## src/rtl/la_pkg.sv

```systemverilog
// rtl/la_pkg.sv - shared types and trigger-config bit positions for the logic-analyzer capture controller
package la_pkg;

  typedef enum logic [2:0] {IDLE, PRE, ARMED, POST, DONE} cap_state_t;

  localparam int TRIG_RISE = 4;
  localparam int TRIG_FALL = 3;
  localparam int TRIG_HIGH = 2;
  localparam int TRIG_LOW  = 1;
  localparam int TRIG_DC   = 0;

endpackage

```

## src/rtl/la_capture_ctrl_if.sv

```systemverilog
// rtl/la_capture_ctrl_if.sv - command/status and RAM write bus between command logic and capture controller
interface la_capture_ctrl_if #(parameter int LOG2 = 9);

  logic            start;
  logic            stop;
  logic            clr_done;
  logic            continuous;
  logic [LOG2-1:0] trig_pos;
  logic            we;
  logic [LOG2-1:0] waddr;
  logic            armed;
  logic            triggered;
  logic            capture_done;
  logic [LOG2-1:0] rd_start_addr;

  modport master (
    output start, stop, clr_done, continuous, trig_pos,
    input  we, waddr, armed, triggered, capture_done, rd_start_addr
  );

  modport slave (
    input  start, stop, clr_done, continuous, trig_pos,
    output we, waddr, armed, triggered, capture_done, rd_start_addr
  );

endinterface

```

## src/rtl/la_chan_trig.sv

```systemverilog
// rtl/la_chan_trig.sv - single-channel level/edge trigger evaluation with its own previous-high flop
module la_chan_trig
  import la_pkg::*;
(
  input  logic       clk,
  input  logic       rst,
  input  logic       hi,
  input  logic       lo,
  input  logic [4:0] cfg,
  output logic       trig
);

  logic hi_prev;

  always_ff @(posedge clk or posedge rst) begin
    if (rst) hi_prev <= 1'b0;
    else     hi_prev <= hi;
  end

  assign trig = cfg[TRIG_DC]
              | (cfg[TRIG_RISE] & ~hi_prev &  hi)
              | (cfg[TRIG_FALL] &  hi_prev & ~hi)
              | (cfg[TRIG_HIGH] &  hi)
              | (cfg[TRIG_LOW]  & ~lo);

endmodule

```

## src/rtl/la_capture_ctrl.sv

```systemverilog
// rtl/la_capture_ctrl.sv - circular-RAM capture/trigger sequencer over NUM_CH channels
// Optional LA_TRIG_HOLDOFF_EN adds trig_holdoff, masking the trigger for N clocks after arming.
module la_capture_ctrl
  import la_pkg::*;
#(
  parameter int NUM_CH  = 5,
  parameter int ENTRIES = 384,
  parameter int LOG2    = 9
) (
  input  logic                clk,
  input  logic                rst,
  input  logic                wrt_smpl,
  input  logic [NUM_CH-1:0]   ch_hi,
  input  logic [NUM_CH-1:0]   ch_lo,
  input  logic [5*NUM_CH-1:0] ch_trig_cfg,
  input  logic                prot_trig,
  input  logic                prot_trig_dis,
`ifdef LA_TRIG_HOLDOFF_EN
  input  logic [15:0]         trig_holdoff,
`endif
  la_capture_ctrl_if.slave    bus
);

  localparam logic [LOG2-1:0] LAST = LOG2'(ENTRIES - 1);

  cap_state_t      state, state_nxt;
  logic [NUM_CH-1:0] ch_trig;
  logic            trig_all, trig_q, arm_q, hold_ok, trig_ok, we, restart;
  logic [LOG2-1:0] tp, waddr, waddr_inc, post_cnt, rd_addr;
  logic [LOG2:0]   smpl_cnt, pre_len;

  for (genvar i = 0; i < NUM_CH; i++) begin : g_ch
    la_chan_trig u_chan_trig (
      .clk  (clk),
      .rst  (rst),
      .hi   (ch_hi[i]),
      .lo   (ch_lo[i]),
      .cfg  (ch_trig_cfg[5*i +: 5]),
      .trig (ch_trig[i])
    );
  end

  assign trig_all  = (&ch_trig) & (prot_trig | prot_trig_dis);
  assign we        = wrt_smpl & (state inside {PRE, ARMED, POST});
  assign waddr_inc = (waddr == LAST) ? '0 : waddr + LOG2'(1);
  assign pre_len   = (LOG2+1)'(ENTRIES) - {1'b0, tp};
  assign restart   = bus.start & ~bus.stop;

`ifdef LA_TRIG_HOLDOFF_EN
  logic [15:0] hold_cnt;
  assign hold_ok = (hold_cnt == 16'd0);
`else
  assign hold_ok = 1'b1;
`endif

  // arm_q drops the registered trigger from the arming edge itself
  assign trig_ok = trig_q & arm_q & hold_ok;

  always_comb begin
    state_nxt = state;
    case (state)
      IDLE:  state_nxt = IDLE;
      PRE:   if (we && (smpl_cnt + (LOG2+1)'(1) == pre_len)) state_nxt = ARMED;
      ARMED: if (trig_ok) state_nxt = POST;
      POST:  if ((tp == '0) || (we && (post_cnt + LOG2'(1) == tp))) state_nxt = DONE;
      DONE:  if (bus.clr_done) state_nxt = bus.continuous ? PRE : IDLE;
      default: state_nxt = IDLE;
    endcase
    if (bus.start) state_nxt = PRE;
    if (bus.stop)  state_nxt = IDLE;
  end

  always_ff @(posedge clk or posedge rst) begin
    if (rst) begin
      state    <= IDLE;
      trig_q   <= 1'b0;
      arm_q    <= 1'b0;
      tp       <= '0;
      waddr    <= '0;
      smpl_cnt <= '0;
      post_cnt <= '0;
      rd_addr  <= '0;
    end else begin
      state  <= state_nxt;
      trig_q <= trig_all;
      arm_q  <= (state == ARMED);
      if (restart) tp <= (bus.trig_pos >= LAST) ? LAST : bus.trig_pos;
      if (we) waddr <= waddr_inc;
      if (restart) waddr <= '0;
      if (state_nxt == PRE && (state != PRE || restart)) smpl_cnt <= '0;
      else if (state == PRE && we)                        smpl_cnt <= smpl_cnt + (LOG2+1)'(1);
      if (state != POST) post_cnt <= '0;
      else if (we)       post_cnt <= post_cnt + LOG2'(1);
      // next write slot is the oldest sample once the ring has been filled
      if (state == POST && state_nxt == DONE) rd_addr <= we ? waddr_inc : waddr;
    end
  end

`ifdef LA_TRIG_HOLDOFF_EN
  always_ff @(posedge clk or posedge rst) begin
    if (rst)                                        hold_cnt <= 16'd0;
    else if (state_nxt == ARMED && state != ARMED)  hold_cnt <= trig_holdoff;
    else if (state == ARMED && hold_cnt != 16'd0)   hold_cnt <= hold_cnt - 16'd1;
  end
`endif

  assign bus.we            = we;
  assign bus.waddr         = waddr;
  assign bus.armed         = (state == ARMED);
  assign bus.triggered     = (state == POST);
  assign bus.capture_done  = (state == DONE);
  assign bus.rd_start_addr = rd_addr;

endmodule
```

## src/flat_wrapper.sv

```systemverilog
// flat-port wrapper written by rule: the top's interface ports become plain ports
module la_capture_ctrl_flat import la_pkg::*;
#(
  parameter int NUM_CH  = 5,
  parameter int ENTRIES = 384,
  parameter int LOG2    = 9
)
  (clk, rst, wrt_smpl, ch_hi, ch_lo, ch_trig_cfg, prot_trig, prot_trig_dis, bus_start, bus_stop, bus_clr_done, bus_continuous, bus_trig_pos, bus_we, bus_waddr, bus_armed, bus_triggered, bus_capture_done, bus_rd_start_addr);
  la_capture_ctrl_if #(.LOG2(LOG2)) bus_i ();
  input  logic clk;
  input  logic rst;
  input  logic wrt_smpl;
  input  logic [NUM_CH-1:0] ch_hi;
  input  logic [NUM_CH-1:0] ch_lo;
  input  logic [5*NUM_CH-1:0] ch_trig_cfg;
  input  logic prot_trig;
  input  logic prot_trig_dis;
  input wire logic [$bits(bus_i.start)-1:0] bus_start;
  input wire logic [$bits(bus_i.stop)-1:0] bus_stop;
  input wire logic [$bits(bus_i.clr_done)-1:0] bus_clr_done;
  input wire logic [$bits(bus_i.continuous)-1:0] bus_continuous;
  input wire logic [$bits(bus_i.trig_pos)-1:0] bus_trig_pos;
  output wire logic [$bits(bus_i.we)-1:0] bus_we;
  output wire logic [$bits(bus_i.waddr)-1:0] bus_waddr;
  output wire logic [$bits(bus_i.armed)-1:0] bus_armed;
  output wire logic [$bits(bus_i.triggered)-1:0] bus_triggered;
  output wire logic [$bits(bus_i.capture_done)-1:0] bus_capture_done;
  output wire logic [$bits(bus_i.rd_start_addr)-1:0] bus_rd_start_addr;
  assign bus_i.start = bus_start;
  assign bus_i.stop = bus_stop;
  assign bus_i.clr_done = bus_clr_done;
  assign bus_i.continuous = bus_continuous;
  assign bus_i.trig_pos = bus_trig_pos;
  assign bus_we = bus_i.we;
  assign bus_waddr = bus_i.waddr;
  assign bus_armed = bus_i.armed;
  assign bus_triggered = bus_i.triggered;
  assign bus_capture_done = bus_i.capture_done;
  assign bus_rd_start_addr = bus_i.rd_start_addr;
  la_capture_ctrl #(.NUM_CH(NUM_CH), .ENTRIES(ENTRIES), .LOG2(LOG2)) u_core (.clk(clk), .rst(rst), .wrt_smpl(wrt_smpl), .ch_hi(ch_hi), .ch_lo(ch_lo), .ch_trig_cfg(ch_trig_cfg), .prot_trig(prot_trig), .prot_trig_dis(prot_trig_dis), .bus(bus_i));
endmodule
```

## config.mk

```make
export PLATFORM = ihp-sg13g2
export DESIGN_NAME = la_capture_ctrl_flat
export DESIGN_NICKNAME = d
export VERILOG_FILES = /design/src/rtl/la_pkg.sv /design/src/rtl/la_capture_ctrl_if.sv /design/src/rtl/la_chan_trig.sv /design/src/rtl/la_capture_ctrl.sv /design/src/flat_wrapper.sv
export SDC_FILE = /design/constraint.sdc
export NUM_CORES = 1
export LEC_CHECK = 0
export ABC_AREA = 1
export BUFFER_PORTS_ARGS = -buffer_cell sg13g2_buf_2
export CAP_MARGIN = 20
export CORE_MARGIN = 24
export CORE_UTILIZATION = 51
export DETAILED_ROUTE_END_ITERATION = 8
export GPL_ROUTABILITY_DRIVEN = 0
export PLACE_DENSITY_LB_ADDON = 0.25
export SETUP_SLACK_MARGIN = 0.3
export SLEW_MARGIN = 10
export SYNTH_ARGS = -nofsm -noshare
export SYNTH_HDL_FRONTEND = slang
export SYNTH_SLANG_ARGS = --single-unit
```

## constraint.sdc

```tcl
create_clock -name clk -period 1.9 [get_ports clk]
set_input_delay 0.38 -clock clk [delete_from_list [all_inputs] [get_ports clk]]
set_output_delay 0.38 -clock clk [all_outputs]
set_load 0.02 [all_outputs]
```

**After elaboration in Yosys (flattened, before gate mapping)**

Cells that the tools add are included.

- Input port bits: 53
- Bits in read-only memories: 0
- Register bits after elaboration: 56
- Memories: 0
- Bits in writable memories: 0
- Bits in latches: 0
- Output and inout bits: 22

- Divide/modulo/power cells: 0
- Shifts and indexed selects: 0
- Equal/unequal tests: 11
- Add/subtract/negate cells: 4
- Reduce and logical (&&, ||, !) cells: 12
- Bitwise operators: 71
- Mux-type cells: 16
- $mul: 0
- $lt $le $gt $ge: 1

Operators with widths:

| cell | number |
|---|---|
| 9-bit 2-to-1 mux | 6 |
| 1-bit bitwise AND | 34 |
| 1-bit bitwise OR | 21 |
| 10-bit 2-to-1 mux | 2 |
| 9-bit by 1-bit adder with 9-bit output, second input constant | 2 |
| 3-bit 2-to-1 mux | 6 |
| 1-bit inverter | 16 |
| 3-bit case mux with 4 select lines | 1 |
| 10-bit by 1-bit adder with 10-bit output, second input constant | 1 |
| 10-bit == test | 1 |
| 9-bit by 9-bit subtractor with 10-bit output, first input constant | 1 |
| 9-bit == test | 1 |
| 9-bit == test, second input constant | 1 |
| 9-bit >= comparator, second input constant | 1 |
| 9-bit logical NOT | 1 |
| 3-bit by 1-bit == test with 1-bit output, second input constant | 2 |
| 3-bit by 2-bit == test with 1-bit output, second input constant | 2 |
| 3-bit == test, second input constant | 2 |
| 1-bit logical AND | 5 |
| 5-bit AND reduction | 1 |
| 2-bit nonzero test | 2 |
| 3-bit by 1-bit != test with 1-bit output, second input constant | 1 |
| 3-bit by 2-bit != test with 1-bit output, second input constant | 1 |
| 3-bit nonzero test | 1 |
| other kinds (2) | 3 |

**Longest topological paths before layout**

Gate-level depths: netlist of the first run.

- Depth in word-level cells: 12
- Depth in mapped cells: 21
- Mapped depth without buffers: 20

**Hierarchy**

A second synthesis of the first run with hierarchy kept.

- Cell total of the unflattened synthesis: 462
- Area total of the unflattened synthesis: 6248.5 um2

By module, submodules not included:

| module | cells each | sequential area each (um2) | times used | area each (um2) |
|---|---|---|---|---|
| la_capture_ctrl | 387 | 2498.4 | 1 | 5477.4 |
| la_chan_trig | 15 | 49.0 | 5 | 154.2 |

**Worst setup path before layout of the first run**

Ideal clock, no wire load.

- Kind: input-to-reg
- Start: in wrt_smpl
- End: reg u_core.rd_addr[8], in the netlist u_core.bus.rd_start_addr[8]
- Stages: 15
- Data arrival time: 1.585 ns
- Setup slack: 0.194 ns
- Path through: nand2_1 -> nor2_2 -> inv_1 -> nor2_1 -> inv_1 -> nor3_2 -> nand2_1 -> nor2b_1 -> nand2_1 -> nor2b_1 -> nor2_1 -> nand2b_1 -> inv_1 -> nand4_1 -> nand2_1

- Cells in the longest elaborated chain, start to end: 9

Ends and longest elaborated chain:

| element | RTL line | RTL |
|---|---|---|
| from (decl) | flat_wrapper.sv:12 | `input logic wrt_smpl;` |
| 1-bit bitwise AND * | la_capture_ctrl.sv:44 | `assign we = wrt_smpl & (state inside {PRE, ARMED, POST});` |
| via bus_we | flat_wrapper.sv:23 | `output wire logic [$bits(bus_i.we)-1:0] bus_we;` |
| 1-bit logical AND | la_capture_ctrl.sv:65 | `POST: if ((tp == '0) \|\| (we && (post_cnt + LOG2'(1) == tp))) state_nxt = DONE;` |
| 1-bit logical OR | la_capture_ctrl.sv:65 |  |
| 3-bit 2-to-1 mux | la_capture_ctrl.sv:65 |  |
| 3-bit case mux with 4 select lines | la_capture_ctrl.sv:61 | `case (state)` |
| 3-bit 2-to-1 mux | la_capture_ctrl.sv:69 | `if (bus.start) state_nxt = PRE;` |
| 3-bit 2-to-1 mux | la_capture_ctrl.sv:70 | `if (bus.stop) state_nxt = IDLE;` |
| 3-bit == test | la_capture_ctrl.sv:95 | `if (state == POST && state_nxt == DONE) rd_addr <= we ? waddr_inc : waddr;` |
| 1-bit logical AND | la_capture_ctrl.sv:95 |  |
| to (signal assigned) | la_capture_ctrl.sv:95 |  |
| to (decl) | la_capture_ctrl.sv:29 | `logic [LOG2-1:0] tp, waddr, waddr_inc, post_cnt, rd_addr;` |

The timed path passes the listed nets; every way through them passes the cells marked *.
A chain may end at the register's enable or synchronous reset.

**Final worst setup path of the first run**

- Start: reg u_core.smpl_cnt[0]
- End: reg u_core.smpl_cnt[5]

- Cells in the longest elaborated chain, start to end: 10

Ends and longest elaborated chain:

| element | RTL line | RTL |
|---|---|---|
| from (decl) | la_capture_ctrl.sv:30 | `logic [LOG2:0] smpl_cnt, pre_len;` |
| from (signal assigned) | la_capture_ctrl.sv:91 | `else if (state == PRE && we) smpl_cnt <= smpl_cnt + (LOG2+1)'(1);` |
| 10-bit by 1-bit adder with 10-bit output * | la_capture_ctrl.sv:63 | `PRE: if (we && (smpl_cnt + (LOG2+1)'(1) == pre_len)) state_nxt = ARMED;` |
| 10-bit == test * | la_capture_ctrl.sv:63 |  |
| 1-bit logical AND * | la_capture_ctrl.sv:63 |  |
| 3-bit 2-to-1 mux * | la_capture_ctrl.sv:63 |  |
| 3-bit case mux with 4 select lines * | la_capture_ctrl.sv:61 |  |
| 3-bit 2-to-1 mux * | la_capture_ctrl.sv:69 |  |
| 3-bit 2-to-1 mux * | la_capture_ctrl.sv:70 |  |
| via u_core.state_nxt[0] | la_capture_ctrl.sv:26 | `cap_state_t state, state_nxt;` |
| 3-bit by 1-bit == test with 1-bit output * | la_capture_ctrl.sv:90 | `if (state_nxt == PRE && (state != PRE \|\| restart)) smpl_cnt <= '0;` |
| 1-bit logical AND * | la_capture_ctrl.sv:90 |  |
| 10-bit 2-to-1 mux or 2-bit nonzero test (tied branches) | n/a |  |

The timed path passes the listed nets; every way through them passes the cells marked *. The select of a mux whose other input is x is not followed.

==> results of run 1 <==
-- sequential cells by signal (all words and copies together), names as in the netlist --
name,count
u_core.smpl_cnt,10
u_core.g_ch.u_chan_trig.hi_prev,5
u_core.bus.waddr,9
u_core.arm_q,1
u_core.state,3
u_core.bus.rd_start_addr,9
u_core.post_cnt,9
u_core.tp,9
u_core.trig_q,1
-- layout by cell type, fill, tap and decap left out, types with 5 or more instances in the layout --
cell type  synthesis  layout
nor3_2             4       5
nor2b_2           11      17
dfrbpq_1          56      49
nand4_1           13      13
nor2_2             6      12
buf_2              2      83
nand3_1           23      23
xor2_1             6       6
a21oi_1           11      11
nor2_1            41      35
nor2b_1           12       6
inv_1             51      47
nand2_1           98      65
and2_1             9       9
o21ai_1           20      20
a22oi_1            7       7
dfrbpq_2           0       7
nand2_2            4      37
xnor2_1           23      23
buf_4              0      11
buf_1              5      37
-- where the power goes --
part | internal (W) | switching, W | total, W
logic | 0.000165 | 0.000179 | 0.000344
clock network | 0.000175 | 0.000249 | 0.000424
registers | 0.00166 | 0.0000306 | 0.00169
total | 0.00200 | 0.000459 | 0.00246
-- layer usage --
layer / up-vias / global-route usage (%) / wire (um)
Metal1: 1660 / - / -
Metal2: 1331 / 17.9 / 6700
Metal3: 69 / 10.9 / 5390
Metal4: 0 / 0.0940 / 365
Metal5: - / 0 / 0
-- stage by stage --
stage          hold slack (ps)  instance area (sq um)  cells
2_1_floorplan              278                   6050    425
3_3_place_gp               277                   6880    522
3_5_place_dp               283                   6880    522
4_1_cts                    227                   7190    541
5_1_grt                    208                   7370    551
6_report                   242                   7370    551
-- worst max-delay path, cell delays in order, from the launching register on --
cell and delay, ps:
dfrbpq_2 210, nand2_2 60, nor3_2 130, nand3_1 170
buf_1 110, nor3_2 110, nand3_1 100, nand2_2 60
nand2_2 70, nand2_2 40, nand2_2 50, nor2b_2 90
nor2_2 60, nor2_2 50, nor2_2 50, nor2b_2 130
buf_8 100, nor2b_2 30
-- worst paths after layout --
| path | endpoint | depth (start not counted) | slack (ps) |
|---|---|---|---|
| max | u_core.smpl_cnt[5] | 17 | 180 |
| min | u_core.g_ch[4].u_chan_trig.hi_prev | 1 | 240 |
| max reg2reg | u_core.smpl_cnt[5] | 17 | 180 |
| min reg2reg | u_core.bus.rd_start_addr[4] | 2 | 290 |
| max in group asynchronous | u_core.smpl_cnt[3] | 4 | 940 |
| min in group asynchronous | u_core.tp[5] | 2 | 490 |
-- Yosys cell counts, types with 5 or more instances --
library cell and count:
nand2_1 98, dfrbpq_1 56, inv_1 51, nor2_1 41
nand3_1 23, xnor2_1 23, o21ai_1 20, nand4_1 13
nor2b_1 12, a21oi_1 11, nor2b_2 11, and2_1 9
a22oi_1 7, nor2_2 6, xor2_1 6, buf_1 5
nor3_1 5
-- cell type report --
class                           count  area (sq um)  share of cell area [%]
Clock buffer                        9           131                    1.77
Inverter                           51           288                    3.91
Multi-Input combinational cell    310          3070                    41.7
Sequential cell                    56          2760                    37.4
Timing Repair Buffer              125          1120                    15.2
-- repair_timing --
action                                  4_1_cts  5_1_grt
endpoints found under the setup margin       21       24
setup buffers                                10       10
pin swaps                                    18       17
resized for setup                            30       26
-- cells by family after synthesis --
family | share of synthesized area [%]
flops | 45.7
xor+xnor | 7.01
mux | 0.605
compound gates | 7.52
simple gates | 33.2
buf+inv | 5.93
==> metrics.md, run 1 <==
| Metric | Value |
|---|---|
| Outcome | completed |
| HP Class | input pin to flop |
| Worst slew pin tran | 327 ps |
| Req. time, crit path | 2030 ps |
| Root Buffer | buf_4 |
| # port buffers | 74 |
| Total Die Area | 0.0245 sq mm |
| CTS tree | done |
| Largest net degree at the start of global routing | 9 |
| Mapped Cells | 425 |
| Syn_area_per_cell | 14.1 sq um |
| Antenna Cells | 0 |
| IO Pins | 75 |
| Hpwl dp | 10000 um |
| Grt total ovfl | 0 |
| Worst Setup Path Type | flop to flop |
| Total power | 0.00246 W |
| TritonCTS buffer count | 9 |
| Clock Skew | 7.93 ps |
| YS warnings | 1 |
| WL/cell | 22.6 um |
| Ys flop type | dfrbpq_1 |
| Syn nets | 478 |
| Die Width | 156 um |
| Leakage power | 295 nW |
| Share of layout cells above drive strength 1 | 32.5% |
| Cell Pwr Density | 333 mW/mm^2 |
| Slew headroom | 87.0% |
| Period utilization | 90.7% |
| Nets | 606 |
| Final Util | 64.2% |
| Unrepaired setup endpoints after global routing | true |
| Worst setup EP type | flop |
| Core footprint | 0.0115 sq mm |
| Worst Path Arrival | 1850 ps |
| Max-fanout violation count | 0 |
| Setup TNS | 0 ps |
| Hold_sp | ch_hi[4] |
| DRC viols | 0 |
| Max Slew Vio Count | 0 |
| Pre-antenna DRT Iters | 4 |
| Worst Path Max Fanout | 8 |
| Mapped cell area | 0.00600 sq mm |
| Htree depth | 3 |
| Sequential share of the synthesized area | 45.7% |
| # Taps | 0 |
| Setup ws final | 176 ps |
| Total of max-cap violations | 0 |
| Vias per std cell | 5.55 |
| Via count of the first global-routing pass | 3118 |
| GRT Util Overall | 7.01% |
| Fmax achieved | 580 MHz |
| Tmin final | 1720 ps |
| DRT iter0 DRCs | 120 |
| Yosys reg bits | 56 |
| VDD IR-drop max | 6.08 mV |
| Final ANT Viol Nets | 0 |
| Clk Latency, worst-skew pair | 240 ps |
| Total Wirelength | 12500 um |
| Initial antenna violation count | 0 |
| Synth top area share | 45.7% |
| CTS Hold Bufs | 0 |
| Via count | 3060 |
| Reg clk slew, reported paths | 60 ps |
| Fill cells | 609 |
| Pre-CTS setup slack | 22.8 ps |
| Largest cells by area after synthesis | dfrbpq_1, nand2_1, xnor2_1 |
| Die H | 156 um |
| CP startpoint kind | flop |
| Worst r2r src | u_core.smpl_cnt[0] |
| # setup viols final | 0 |
| Cell variety after synth | 27 |
| P&R area growth vs syn | 22.8% |
| Critical path launch point | u_core.smpl_cnt[0] |
| Cell taking the most area after synthesis | dfrbpq_1 |
| Clock sinks | 56 |
| Hold Violations, Final | 0 |
| First-pass GRT wire length | 19400 um |
| Site Rows | 28 |
| Deepest clock path buffer count | 2 |
| Initial core utilization | 52.3% |
(Power assumes the default switching activity.)
==> run 2: changes to the inputs <==
--- a/config.mk
+++ b/config.mk
@@ -6,7 +6,7 @@
 export NUM_CORES = 1
 export LEC_CHECK = 0
 export ABC_AREA = 1
-export BUFFER_PORTS_ARGS = -buffer_cell sg13g2_buf_2
+export BUFFER_PORTS_ARGS = -buffer_cell sg13g2_buf_4
 export CAP_MARGIN = 20
 export CORE_MARGIN = 24
 export CORE_UTILIZATION = 51
==> metrics.md, run 2 (same netlist as run 1, synthesis figures left out) <==
| Metric | Value |
|---|---|
| Period utilization | 94.7% (+4.0 points) |
| Final Util | 67.9% (+3.7 points) |
| Die Width | 156 um (unchanged) |
| Worst Setup Path Type | flop to flop |
| Via count of the first global-routing pass | 3136 (+0.58%) |
| Reg2reg setup slack | 100 ps (-80 ps) |
| P&R area growth vs syn | 29.9% |
| Clock Skew | 10.2 ps (+2.28 ps) |
| Grt total ovfl | 0 (unchanged) |
| Root Buffer | buf_4 |
| Worst hold path depth | 1 (unchanged) |
| Nets | 619 (+2.1%) |
| Clock power frac | 17.0% (-0.3 points) |
| Cell Pwr Density | 316 mW/mm^2 (-5.2%) |
| Slew headroom | 87.5% (+0.53 points) |
| Worst Path Arrival | 1910 ps (+60 ps) |
| Largest net degree at the start of global routing | 9 (unchanged) |
| Worst Path Max Fanout | 3 (-5) |
| TritonCTS buffer count | 9 (unchanged) |
| Area of the multi-input gates | 0.00303 sq mm (-1.4%) |
| Total Die Area | 0.0245 sq mm (unchanged) |
| Sw Pwr | 0.000447 W (-2.5%) |
| Core footprint | 0.0115 sq mm (unchanged) |
| Tmin final | 1800 ps (+75.9 ps) |
| # port buffers | 74 (unchanged) |
| CP startpoint kind | flop |
| Max-fanout violation count | 0 (unchanged) |
| Non-filler cells in the finished layout | 564 (+2.4%) |
| Share of layout cells above drive strength 1 | 29.3% (-3.2 points) |
| Largest Register | u_core.smpl_cnt |
| VDD IR-drop max | 3.50 mV (-42%) |
| HP Class | input pin to flop |
| Sequential cell area | 0.00276 sq mm (about the same) |
| GRT Util Overall | 7.19% (+0.18 points) |
| Antenna Cells | 0 (unchanged) |
| Clk Latency, worst-skew pair | 230 ps (about the same) |
| # setup viols final | 0 (unchanged) |
| Site Rows | 28 (unchanged) |
| Fmax achieved | 556 MHz (-4.2%) |
| Die H | 156 um (unchanged) |
| Sw Ratio | 18.1% (-0.52 points) |
| Total of max-cap violations | 0 (unchanged) |
| First-pass GRT wire length | 19800 um (+2.3%) |
| Clock sinks | 56 (unchanged) |
| Req. time, crit path | 2010 ps (-20 ps) |
| Gate power share | 14.5% (+0.5 points) |
| Initial antenna violation count | 0 (unchanged) |
| Initial core utilization | 52.3% (unchanged) |
| Vias per std cell | 5.56 (about the same) |
| Hold Violations, Final | 0 (unchanged) |
| Outcome | completed |
| Reg clk slew, reported paths | 60 ps (about the same) |
| Worst slew pin tran | 314 ps (-13.2 ps) |
| Leakage power | 278 nW (-5.8%) |
| Max reg flops | 10 (unchanged) |
| Int Pwr | 0.00202 W (+0.94%) |
| Max Slew Vio Count | 0 (unchanged) |
| Total power | 0.00246 W (+0.30%) |
| Via count | 3134 (+2.4%) |
| Hpwl dp | 10200 um (+1.9%) |
| Htree depth | 3 (unchanged) |
| Unrepaired setup endpoints after global routing | true |
| CTS tree | done |
| Commonest non-fill, non-tap cell in the layout | buf_4 |
| Dpl cells | 520 (-0.38%) |
| Final ANT Viol Nets | 0 (unchanged) |
| IO Pins | 75 (unchanged) |
| Most frequent cells in the layout | buf_4, nand2_1, buf_1 |
| Flop pwr share | 68.5% (-0.2 points) |
| Setup ws final | 100 ps (-75.9 ps) |
| Fill cells | 586 (-3.8%) |
| Pre-CTS setup slack | 17.2 ps (-5.53 ps) |
| # Taps | 0 (unchanged) |
| WL/cell | 22.5 um (-0.64%) |
| R2R cell count | 19 (+2) |
| Worst setup EP type | flop |
| Deepest clock path buffer count | 2 (unchanged) |
| DRC viols | 0 (unchanged) |
| Pre-antenna DRT Iters | 4 (unchanged) |
| DRT iter0 DRCs | 128 (+6.7%) |
| Total Wirelength | 12700 um (+1.7%) |
[run 2: cell types whose count changed in the layout (fill, tap and decap cells not counted), sizes merged]
cell and delta:
buf +13
[run 2: cell type report]
class                      instances  share of cell area (%)
multi-input combinational        310                    38.9
sequential                        56                    35.4
timing repair buffer             138                    20.4
inverter                          51                    3.63
clock buffer                       9                    1.68
[run 2: worst max-delay path, stage by stage (launching register included)]
cell	delay [ps]
dfrbpq_2	200
inv_1	60
nor3_2	130
nand3_1	160
buf_2	130
nand2_2	40
nand2_2	60
buf_1	70
buf_1	60
buf_1	60
buf_1	60
buf_1	60
buf_1	70
buf_1	70
buf_1	70
buf_1	70
buf_1	70
buf_1	70
buf_1	70
o21ai_1	80
[run 2: power groups by stage]
stage	logic [W]	registers (W)	clock network, W
after global placement	0.000331	0.00171	0
after global routing	0.000394	0.00169	0.000477
final	0.000356	0.00169	0.000420
after CTS	0.000351	0.00169	0.000435
after floorplan	0.000201	0.00171	0
after detailed placement	0.000340	0.00171	0
[run 2: per-stage QoR]
step / setup TNS [ps] / hold WS [ps] / cell area, sq um
2_1_floorplan: 0 / 278 / 6050
3_3_place_gp: 0 / 280 / 7270
3_5_place_dp: 0 / 285 / 7270
4_1_cts: 0 / 228 / 7660
5_1_grt: -15.4 / 212 / 7790
6_report: 0 / 241 / 7790
[run 2: per-layer routing]
| metal | up-vias | GRT usage, % | routed length (um) |
|---|---|---|---|
| Metal5 | - | 0 | 30 |
| Metal1 | 1682 | - | - |
| Metal2 | 1364 | 18.2 | 6660 |
| Metal4 | 3 | 0.113 | 459 |
| Metal3 | 85 | 11.3 | 5510 |
[run 2: worst paths after layout]
path	startpoint	endpoint
worst max-delay path	u_core.post_cnt[3]	u_core.post_cnt[6]
worst min-delay path	ch_hi[3]	u_core.g_ch[3].u_chan_trig.hi_prev
worst max register to register	u_core.post_cnt[3]	u_core.post_cnt[6]
min in group asynchronous	rst	u_core.g_ch[3].u_chan_trig.hi_prev
worst min register to register	u_core.bus.rd_start_addr[5]	u_core.bus.rd_start_addr[5]
max in group asynchronous	rst	u_core.post_cnt[1]
[run 2: timing repair]
| item | in CTS | in global routing |
|---|---|---|
| cloned | 0 | 0 |
| endpoints found under the setup margin | 21 | 25 |
| setup buffers | 26 | 9 |
| gates resized for setup | 23 | 19 |
| pin swaps | 19 | 21 |
| hold endpoints to repair | 0 | 0 |
| hold buffers | 0 | 0 |
==> run 3: changes to the inputs <==
--- a/config.mk
+++ b/config.mk
@@ -9,7 +9,7 @@
 export BUFFER_PORTS_ARGS = -buffer_cell sg13g2_buf_4
 export CAP_MARGIN = 20
 export CORE_MARGIN = 24
-export CORE_UTILIZATION = 51
+export CORE_UTILIZATION = 40
 export DETAILED_ROUTE_END_ITERATION = 8
 export GPL_ROUTABILITY_DRIVEN = 0
 export PLACE_DENSITY_LB_ADDON = 0.25
==> constraint.sdc (replaced) <==
create_clock -name clk -period 2.3 [get_ports clk]
set_input_delay 0.46 -clock clk [delete_from_list [all_inputs] [get_ports clk]]
set_output_delay 0.46 -clock clk [all_outputs]
set_load 0.02 [all_outputs]
==> metrics.md, run 3 (same netlist as run 1, synthesis figures left out) <==
| Metric | Value |
|---|---|
| Worst slew pin tran | 336 ps (+22.1 ps) |
| Via count | 2850 (-9.1%) |
| Core footprint | 0.0143 sq mm (+25%) |
| IO Pins | 75 (unchanged) |
| Site Rows | 31 (+11%) |
| Fmax achieved | 550 MHz (-1.1%) |
| Deepest clock path buffer count | 2 (unchanged) |
| Total of max-cap violations | 0 (unchanged) |
| First-pass GRT wire length | 19400 um (-2.1%) |
| VDD IR-drop max | 6.77 mV (+94%) |
| # setup viols final | 0 (unchanged) |
| CTS Hold Bufs | 0 (unchanged) |
| Req. time, crit path | 2430 ps (+420 ps) |
| Initial core utilization | 41.8% (-10 points) |
| DRT iter0 DRCs | 121 (-5.5%) |
| Total Die Area | 0.0291 sq mm (+19%) |
| Share of layout cells above drive strength 1 | 23.0% (-6.2 points) |
| Unrepaired setup endpoints after global routing | false |
| Slew headroom | 86.6% (-0.88 points) |
| Grt total ovfl | 0 (unchanged) |
| CP startpoint kind | flop |
| Root Buffer | buf_4 |
| DRC viols | 0 (unchanged) |
| Initial antenna violation count | 0 (unchanged) |
| Outcome | completed |
| TritonCTS buffer count | 9 (unchanged) |
| Worst Setup Path Type | flop to flop |
| Htree depth | 3 (unchanged) |
| Commonest non-fill, non-tap cell in the layout | nand2_1 |
| # port buffers | 74 (unchanged) |
| HP Class | flop to flop |
| Max-fanout violation count | 0 (unchanged) |
| Die Width | 170 um (+9.0%) |
| Via count of the first global-routing pass | 3090 (-1.5%) |
| Largest net degree at the start of global routing | 9 (unchanged) |
| Period utilization | 79.1% (-16 points) |
| Final ANT Viol Nets | 0 (unchanged) |
| Vias per std cell | 5.38 (-3.2%) |
| CTS tree | done |
| Total Wirelength | 12200 um (-3.8%) |
| Nets | 585 (-5.5%) |
| Reg clk slew, reported paths | 50 ps (about the same) |
| Cell Pwr Density | 274 mW/mm^2 (-13%) |
| Max reg flops | 10 (unchanged) |
| Die H | 170 um (+9.0%) |
| P&R area growth vs syn | 23.3% |
| Pre-antenna DRT Iters | 4 (unchanged) |
| Worst Path Arrival | 1950 ps (+40 ps) |
| Clock Skew | 5.75 ps (-4.45 ps) |
| Tmin final | 1820 ps (+20.2 ps) |
| Setup TNS | 0 ps (unchanged) |
| Worst setup EP type | flop |
| WL/cell | 23.0 um (+2.3%) |
| Total power | 0.00203 W (-18%) |
| Most frequent cells in the layout | nand2_1, buf_4, dfrbpq_1 |
| Metal4 wire len | 139 um (-70%) |
| Routed Metal2 length | 6170 um (-7.5%) |
| Pre-CTS setup slack | 192 ps (+175 ps) |
| Worst Path Max Fanout | 8 (+5) |
| Setup ws final | 480 ps (+380 ps) |
| Fill cells | 832 (+42%) |
| Hpwl dp | 9960 um (-2.6%) |
| Hold Violations, Final | 0 (unchanged) |
| Metal3 wire len | 5880 um (+6.6%) |
| GRT Util Overall | 5.85% (-1.3 points) |
| Leakage power | 478 nW (+72%) |
| # Taps | 0 (unchanged) |
| Max Slew Vio Count | 0 (unchanged) |
| Largest Register | u_core.smpl_cnt |
| Clock sinks | 56 (unchanged) |
| Clk Latency, worst-skew pair | 230 ps (about the same) |
| Antenna Cells | 0 (unchanged) |
run 3: per-stage QoR:
stage	instance area (sq um)	hold WS, ps	cells	util [%]
global placement	7150	280	511	49.8
finish	7400	294	530	51.6
detailed placement	7150	283	511	49.8
floorplan	6000	278	425	-
global route	7400	288	530	51.6
CTS	7280	297	521	50.8
run 3: timing repair:
item | CTS | global route
endpoints found under the setup margin | 3 | 17
pin swaps | 1 | 6
gates resized for setup | 0 | 14
setup buffers | 1 | 9
run 3: where the power goes:
part           internal (W)  switching (W)  total [W]
clock              0.000145       0.000211   0.000357
sequential          0.00137      0.0000326    0.00140
combinational      0.000141       0.000128   0.000269
total               0.00165       0.000372    0.00203
run 3: layout make-up:
type                       count  area (sq um)  share of cell area [%]
multi-input combinational    310          2930                    39.6
sequential                    56          2750                    37.2
timing repair buffer         104          1310                    17.7
inverter                      51           278                    3.75
clock buffer                   9           131                    1.77
run 3: final timing paths:
path / to / slack [ps] / depth (start not counted) / start
worst max-delay path: u_core.smpl_cnt[5] / 480 / 17 / u_core.smpl_cnt[0]
worst min-delay path: u_core.bus.rd_start_addr[2] / 290 / 2 / u_core.bus.rd_start_addr[2]
worst max register to register: u_core.smpl_cnt[5] / 480 / 17 / u_core.smpl_cnt[0]
worst min register to register: u_core.bus.rd_start_addr[2] / 290 / 2 / u_core.bus.rd_start_addr[2]
max in group asynchronous: u_core.g_ch[3].u_chan_trig.hi_prev / 1240 / 4 / rst
min in group asynchronous: u_core.state[2] / 530 / 2 / rst
run 3: per-layer routing:
metal | GRT usage (%) | part of all wire (%)
Metal2 | 13.5 | 51
Metal4 | 0 | 1.1
Metal5 | 0 | 0
Metal3 | 10.3 | 48
run 3: worst max-delay path, stage by stage, from the launching register on:
cell and delay, ps:
dfrbpq_2 240, nand2_2 70, nor3_2 130, nand3_1 160
buf_1 100, nor3_1 120, nand3_1 100, nand2_1 80
nand2_2 70, nand2_1 50, nand2_2 50, nor2b_1 80
nor2_2 60, nor2_2 40, nor2_2 50, nor2b_2 150
buf_8 120, nor2b_2 30
